<file path="config.mk">
export PLATFORM = ihp-sg13g2
export DESIGN_NAME = control_unit_pipe
export DESIGN_NICKNAME = d
export VERILOG_FILES = /design/src/rtl/ctrl_pkg.sv /design/src/rtl/ctrl_decoder.sv /design/src/rtl/control_unit_pipe.sv
export SDC_FILE = /design/constraint.sdc
export NUM_CORES = 1
export LEC_CHECK = 0
export BUFFER_PORTS_ARGS = -buffer_cell sg13g2_buf_4
export CAP_MARGIN = 10
export CELL_PAD_IN_SITES_DETAIL_PLACEMENT = 1
export CELL_PAD_IN_SITES_GLOBAL_PLACEMENT = 2
export CORE_MARGIN = 18
export CORE_UTILIZATION = 35
export CTS_CLUSTER_DIAMETER = 60
export DETAILED_ROUTE_END_ITERATION = 16
export PLACE_DENSITY_LB_ADDON = 0.1
export SLEW_MARGIN = 20
export SYNTH_ARGS = -nofsm -noshare
export SYNTH_HDL_FRONTEND = slang
export SYNTH_SLANG_ARGS = --single-unit
</file>
<file path="constraint.sdc">
create_clock -name clk -period 1.9 [get_ports clk]
set_clock_uncertainty 0.2 [all_clocks]
set_input_delay 0.285 -clock clk [delete_from_list [all_inputs] [get_ports clk]]
set_output_delay 0.285 -clock clk [all_outputs]
set_load 0.05 [all_outputs]
</file>
<file path="src/rtl/ctrl_pkg.sv">
// Shared encodings and the control bundle carried down the pipeline.
package ctrl_pkg;

  // Opcodes
  localparam logic [6:0] OP_LOAD  = 7'b0000011;
  localparam logic [6:0] OP_STORE = 7'b0100011;
  localparam logic [6:0] OP_R     = 7'b0110011;
  localparam logic [6:0] OP_I     = 7'b0010011;
  localparam logic [6:0] OP_BR    = 7'b1100011;
  localparam logic [6:0] OP_JAL   = 7'b1101111;
  localparam logic [6:0] OP_JALR  = 7'b1100111;
  localparam logic [6:0] OP_LUI   = 7'b0110111;
  localparam logic [6:0] OP_AUIPC = 7'b0010111;

  // ALU operation codes (low four bits of alu_control_e)
  localparam logic [3:0] ALU_ADD  = 4'd0;
  localparam logic [3:0] ALU_SUB  = 4'd1;
  localparam logic [3:0] ALU_AND  = 4'd2;
  localparam logic [3:0] ALU_OR   = 4'd3;
  localparam logic [3:0] ALU_XOR  = 4'd4;
  localparam logic [3:0] ALU_SLT  = 4'd5;
  localparam logic [3:0] ALU_SLTU = 4'd6;
  localparam logic [3:0] ALU_SLL  = 4'd7;
  localparam logic [3:0] ALU_SRL  = 4'd8;
  localparam logic [3:0] ALU_SRA  = 4'd9;
  localparam logic [3:0] ALU_MUL  = 4'd10;

  // Immediate formats
  localparam logic [2:0] IMM_I = 3'b000;
  localparam logic [2:0] IMM_S = 3'b001;
  localparam logic [2:0] IMM_B = 3'b010;
  localparam logic [2:0] IMM_J = 3'b011;
  localparam logic [2:0] IMM_U = 3'b100;

  // Writeback result select
  localparam logic [1:0] RES_ALU = 2'b00;
  localparam logic [1:0] RES_MEM = 2'b01;
  localparam logic [1:0] RES_PC4 = 2'b10;

  typedef struct packed {
    logic       valid;
    logic       reg_write;
    logic       mem_write;
    logic       branch;
    logic       jump;
    logic       alu_src;
    logic       alu_src_a;
    logic [1:0] result_src;
    logic [2:0] branch_cond;
    logic [3:0] alu_ctrl;
  } ctrl_bundle_t;

  // Fields still needed once the instruction has left EX
  typedef struct packed {
    logic       valid;
    logic       reg_write;
    logic       mem_write;
    logic [1:0] result_src;
  } mem_stage_t;

  typedef struct packed {
    logic       valid;
    logic       reg_write;
    logic [1:0] result_src;
  } wb_stage_t;

  // Register-register / register-immediate ALU op from funct3; alt selects SUB/SRA
  function automatic logic [3:0] alu_from_f3(input logic [2:0] f3, input logic alt);
    case (f3)
      3'b000:  return alt ? ALU_SUB : ALU_ADD;
      3'b001:  return ALU_SLL;
      3'b010:  return ALU_SLT;
      3'b011:  return ALU_SLTU;
      3'b100:  return ALU_XOR;
      3'b101:  return alt ? ALU_SRA : ALU_SRL;
      3'b110:  return ALU_OR;
      default: return ALU_AND;
    endcase
  endfunction

endpackage

</file>
<file path="src/rtl/ctrl_decoder.sv">
// Combinational instruction decode: op/funct3/funct7 -> control bundle, imm format, illegal flag.
module ctrl_decoder
  import ctrl_pkg::*;
#(
  parameter bit M_EXT = 1'b0
) (
  input  logic         instr_valid,
  input  logic [6:0]   op,
  input  logic [2:0]   funct3,
  input  logic [6:0]   funct7,
  output ctrl_bundle_t ctrl,
  output logic [2:0]   imm_src,
  output logic         illegal
);

  ctrl_bundle_t dec;
  logic         bad;

  // Decode every field, then squash the whole bundle for illegal or absent instructions
  always_comb begin
    dec       = '0;
    dec.valid = 1'b1;
    bad       = 1'b0;
    imm_src   = IMM_I;
    case (op)
      OP_LOAD: begin
        dec.reg_write  = 1'b1;
        dec.alu_src    = 1'b1;
        dec.result_src = RES_MEM;
        bad            = (funct3 != 3'b010);
      end
      OP_STORE: begin
        dec.mem_write = 1'b1;
        dec.alu_src   = 1'b1;
        imm_src       = IMM_S;
        bad           = (funct3 != 3'b010);
      end
      OP_R: begin
        dec.reg_write = 1'b1;
        if (funct7 == 7'b0000001) begin
          dec.alu_ctrl = ALU_MUL;
          bad          = !M_EXT || (funct3 != 3'b000);
        end else begin
          dec.alu_ctrl = alu_from_f3(funct3, funct7[5]);
          // alt encoding only exists for SUB and SRA
          bad = !((funct7 == 7'b0000000) ||
                  (funct7 == 7'b0100000 && (funct3 == 3'b000 || funct3 == 3'b101)));
        end
      end
      OP_I: begin
        dec.reg_write = 1'b1;
        dec.alu_src   = 1'b1;
        case (funct3)
          3'b001: begin
            dec.alu_ctrl = ALU_SLL;
            bad          = (funct7 != 7'b0000000);
          end
          3'b101: begin
            dec.alu_ctrl = funct7[5] ? ALU_SRA : ALU_SRL;
            bad          = (funct7 != 7'b0000000) && (funct7 != 7'b0100000);
          end
          // funct7 is part of the immediate here
          default: dec.alu_ctrl = alu_from_f3(funct3, 1'b0);
        endcase
      end
      OP_BR: begin
        dec.branch      = 1'b1;
        dec.branch_cond = funct3;
        imm_src         = IMM_B;
        dec.alu_ctrl    = !funct3[2] ? ALU_SUB : (funct3[1] ? ALU_SLTU : ALU_SLT);
        bad             = (funct3[2:1] == 2'b01);
      end
      OP_JAL: begin
        dec.reg_write  = 1'b1;
        dec.jump       = 1'b1;
        dec.alu_src    = 1'b1;
        dec.alu_src_a  = 1'b1;
        dec.result_src = RES_PC4;
        imm_src        = IMM_J;
      end
      OP_JALR: begin
        dec.reg_write  = 1'b1;
        dec.jump       = 1'b1;
        dec.alu_src    = 1'b1;
        dec.result_src = RES_PC4;
        bad            = (funct3 != 3'b000);
      end
      OP_LUI: begin
        // datapath forces rs1 to x0, so an add of the immediate suffices
        dec.reg_write = 1'b1;
        dec.alu_src   = 1'b1;
        imm_src       = IMM_U;
      end
      OP_AUIPC: begin
        dec.reg_write = 1'b1;
        dec.alu_src   = 1'b1;
        dec.alu_src_a = 1'b1;
        imm_src       = IMM_U;
      end
      default: bad = 1'b1;
    endcase
    illegal = instr_valid & bad;
    ctrl    = (instr_valid && !bad) ? dec : '0;
  end

endmodule

</file>
<file path="src/rtl/control_unit_pipe.sv">
// Pipelined control unit: decode, then ID/EX (stall/flush), EX/MEM and MEM/WB registers.
module control_unit_pipe
  import ctrl_pkg::*;
#(
  parameter int ALUCTRL_W   = 4,    // must be >= 4
  parameter bit M_EXT       = 1'b0,
  parameter bit ZERO_BUBBLE = 1'b1
) (
  input  logic                 clk,
  input  logic                 rst,
  input  logic                 instr_valid_d,
  input  logic [6:0]           op,
  input  logic [2:0]           funct3,
  input  logic [6:0]           funct7,
  input  logic                 stall_e,
  input  logic                 flush_e,
  output logic [2:0]           imm_src_d,
  output logic                 illegal_d,
  output logic [ALUCTRL_W-1:0] alu_control_e,
  output logic                 alu_src_e,
  output logic                 alu_src_a_e,
  output logic                 branch_e,
  output logic                 jump_e,
  output logic [2:0]           branch_cond_e,
  output logic                 valid_e,
  output logic                 valid_m,
  output logic                 valid_w,
  output logic                 mem_write_m,
  output logic                 reg_write_m,
  output logic                 reg_write_w,
  output logic [1:0]           result_src_m,
  output logic [1:0]           result_src_w
);

  ctrl_bundle_t dec_bundle;
  ctrl_bundle_t de_d, de_q;
  mem_stage_t   em_d, em_q;
  wb_stage_t    mw_d, mw_q;
  logic         hold_e;

  ctrl_decoder #(.M_EXT(M_EXT)) u_dec (
    .instr_valid (instr_valid_d),
    .op          (op),
    .funct3      (funct3),
    .funct7      (funct7),
    .ctrl        (dec_bundle),
    .imm_src     (imm_src_d),
    .illegal     (illegal_d)
  );

  // Flush beats stall; a held ID/EX sends a bubble on so its instruction is not duplicated
  assign hold_e = stall_e & ~flush_e;

  // ID/EX next value: flush > stall > load
  always_comb begin
    de_d = dec_bundle;
    if (flush_e) begin
      if (ZERO_BUBBLE) begin
        de_d = '0;
      end else begin
        de_d.valid     = 1'b0;
        de_d.reg_write = 1'b0;
        de_d.mem_write = 1'b0;
      end
    end else if (stall_e) begin
      de_d = de_q;
    end
  end

  // EX/MEM next value, enables gated by the stage valid
  always_comb begin
    em_d.valid      = de_q.valid & ~hold_e;
    em_d.reg_write  = de_q.reg_write & em_d.valid;
    em_d.mem_write  = de_q.mem_write & em_d.valid;
    em_d.result_src = (ZERO_BUBBLE && !em_d.valid) ? RES_ALU : de_q.result_src;
  end

  // MEM/WB next value, enables gated by the stage valid
  always_comb begin
    mw_d.valid      = em_q.valid;
    mw_d.reg_write  = em_q.reg_write & em_q.valid;
    mw_d.result_src = (ZERO_BUBBLE && !em_q.valid) ? RES_ALU : em_q.result_src;
  end

  // Pipeline registers; reset discards everything in flight
  always_ff @(posedge clk) begin
    if (rst) begin
      de_q <= '0;
      em_q <= '0;
      mw_q <= '0;
    end else begin
      de_q <= de_d;
      em_q <= em_d;
      mw_q <= mw_d;
    end
  end

  // Zero-extend the 4-bit code to the configured width
  always_comb begin
    alu_control_e      = '0;
    alu_control_e[3:0] = de_q.alu_ctrl;
  end

  assign alu_src_e     = de_q.alu_src;
  assign alu_src_a_e   = de_q.alu_src_a;
  assign branch_e      = de_q.branch;
  assign jump_e        = de_q.jump;
  assign branch_cond_e = de_q.branch_cond;
  assign valid_e       = de_q.valid;
  assign valid_m       = em_q.valid;
  assign mem_write_m   = em_q.mem_write;
  assign reg_write_m   = em_q.reg_write;
  assign result_src_m  = em_q.result_src;
  assign valid_w       = mw_q.valid;
  assign reg_write_w   = mw_q.reg_write;
  assign result_src_w  = mw_q.result_src;

endmodule

</file>
==> reports/metrics.csv <==
metric,value,unit
status,completed,
avgSynthCellArea,14.96,µm²
hold_start,rst,
critical_path.endpoint_type,output pin,
seq_area_frac_synth,44.91,%
tap_cells,0,
root_buffer,buf_4,
diodes,0,
hold_path_end,valid_w,
dp_hpwl,4870,µm
vias_per_cell,5.220,
leakage,230.1,nW
start_kind,primary input,
place_area,0.003313,mm²
firstDrtPassIters,4,
finalCriticalPeriod,1.693,ns
nets,269,
drive_gt1_share,21.63,%
fin_crit_sh,89.08,%
drc,0,
setup-tns-final,0,ns
grt_pass1_vias,1483,
synth_xor_area_share,1.663,%
synth_compound_area_share,13.79,%
hold_violations,0,
overflow,0,
worst_slew_pin_slew,0.3077,ns
cts_buffers,5,
synth_top_area_share,44.91,%
rsz0062_at_grt,no,
num_rows,22,
area_growth,29.31,%
fillers,519,
io_pins,47,
synth_largest_area_cell,dfrbpq_1,
clock_sinks,24,
vdd_drop_max,1.139,mV
hold_depth,2,
cap_violations,0,
reg2reg_depth,3,
insertion_delay,0.19,ns
grt_pass1_wl,9223,µm
vias,1279,
crit_type,in -> out,
initial_utilization,36.64,%
wl_per_cell,23.08,µm
r2r_setup_slack,1.03,ns
required,1.41,ns
die_w,122.5,µm
detail-route-antenna-nets,0,
drv_fanout,0,
yosysUniqueCellTypes,30,
setup_viol,0,
worstPathMaxFanout,7,
p_per_area,289.1,mW/mm²
cts_setup_buffers,0,
max_freq,0.5908,GHz
drt-total-wl,5655,µm
clk_path_buf_depth,2,
r2r_start,valid_e,
netlist_instances,175,
synth.area.mux_share,0,%
max-slew-margin-rel,87.73,%
synth_comb_area_leader,simple AND/OR/NAND/NOR gates,
ys_seq_elements,24,
cts_tree,built,
yosysWarnings,1,
final_area,0.003386,mm²
r2r-end,reg_write_m,
cts_resized,0,
grt_usage,5.381,%
dieArea,0.01500,mm²
io_buffers,46,
core-area,0.007145,mm²
min_path_type,in -> reg,
grt_max_degree,9,
syn_area,0.002618,mm²
htreeDepth,2,
yosys.area_share.simple,29.04,%
ys_top_cells_by_area,"dfrbpq_1 45%, o21ai_1 7.3%, nand2_1 7.2%",
arrival,1.21,ns
maxSlewViolCount,0,
die_h,122.5,µm
place.gp.congestion,0.5244,
cts.clk_slew.worst_paths,0.04,ns
drt_iter0_drc,43,
ctsHoldBuffers,0,
antenna_found_initial,0,
how the worst max path moves through the flow:
stage | startpoint | end | slack (ns) | cells past startpoint
after global placement | op[4] | illegal_d | 0.24 | 7
after CTS | op[4] | illegal_d | 0.21 | 7
after floorplan | op[0] | illegal_d | 0.35 | 6
after detailed placement | op[4] | illegal_d | 0.22 | 7
final | op[4] | illegal_d | 0.21 | 7
after global routing | op[4] | illegal_d | 0.12 | 7
registers in the layout (all words and copies together), names as in the netlist:
name,count
branch_cond_e,3
alu_src_a_e,1
mem_write_m,1
valid_w,1
branch_e,1
reg_write_m,1
valid_m,1
de_q,4
alu_control_e,4
result_src_m,2
reg_write_w,1
valid_e,1
result_src_w,2
alu_src_e,1
placed cells by master (no fill, tap or decap), types with 3 or more instances in the layout:
master	n
nor2b_1	6
and2_1	10
nand3_1	5
inv_1	8
nor4_1	3
a22oi_1	4
nand4_1	8
a21oi_1	8
or2_1	7
nand2_1	26
o21ai_1	21
tiehi	24
nand2b_1	4
buf_4	51
nor2_1	8
dfrbpq_1	24
buf_1	12
nor3_1	3
routing by layer:
layer | part of all wire (%) | wire length [µm] | GRT usage, %
Metal5 | 0 | 0 | 0
Metal4 | 1.6 | 92 | 0
Metal3 | 46 | 2599 | 8.923
Metal2 | 52 | 2964 | 13.12
cell usage after synthesis:
| master | instances |
|---|---|
| nor2b_1 | 6 |
| nand4_1 | 8 |
| nor2b_2 | 1 |
| inv_1 | 8 |
| nand3_1 | 5 |
| or2_1 | 7 |
| a221oi_1 | 2 |
| dfrbpq_1 | 24 |
| tiehi | 1 |
| buf_1 | 8 |
| nor2_2 | 1 |
| buf_16 | 1 |
| nor4_1 | 3 |
| xnor2_1 | 1 |
| nand2_1 | 26 |
| a21oi_1 | 8 |
| o21ai_1 | 21 |
| a22oi_1 | 4 |
| buf_4 | 3 |
| or4_1 | 1 |
| nor3_1 | 3 |
| nand2b_1 | 4 |
| and3_1 | 1 |
| buf_2 | 1 |
| buf_8 | 3 |
| xor2_1 | 2 |
| a21o_1 | 2 |
| nor2_1 | 8 |
| nand3b_1 | 2 |
| and2_1 | 10 |
cell families after synthesis:
| group | Yosys count |
|---|---|
| other | 1 |
| and+or+nand+nor | 86 |
| AOI/OAI and AO/OA | 37 |
| buffers and inverters | 24 |
| xor gates and xnor gates | 3 |
| DFF | 24 |
metrics by stage:
stage	util, %	total power [mW]	setup slack [ns]	std cells	hold WS, ns
floorplan	-	0.7531	0.3469	198	0.05453
global placement	46.37	0.7844	0.2429	240	0.06008
detailed placement	46.37	0.7865	0.2161	240	0.06344
CTS	47.38	0.9872	0.2113	245	0.06251
global route	47.38	1.017	0.1190	245	0.05971
finish	47.38	0.9786	0.2075	245	0.06663
critical path, cell delays in order:
cell	delay, ns
buf_4	0.08
nor2b_1	0.13
nand3_1	0.18
or4_1	0.25
nand4_1	0.05
and2_1	0.10
buf_4	0.12
where the power goes:
part	total, mW	switching [mW]	internal (mW)
Sequential	0.682	0.000124	0.682
Combinational	0.0965	0.0528	0.0436
Clock	0.200	0.103	0.0970
layout make-up:
| cell class | count | area [µm²] | area share, % |
|---|---|---|---|
| Sequential cell | 24 | 1176 | 34.73 |
| Clock buffer | 5 | 72.58 | 2.144 |
| Inverter | 8 | 43.55 | 1.286 |
| Tie cell | 24 | 174.2 | 5.145 |
| Timing Repair Buffer | 58 | 754.8 | 22.29 |
| Multi-Input combinational cell | 126 | 1165 | 34.41 |
(Power assumes the default switching activity.)
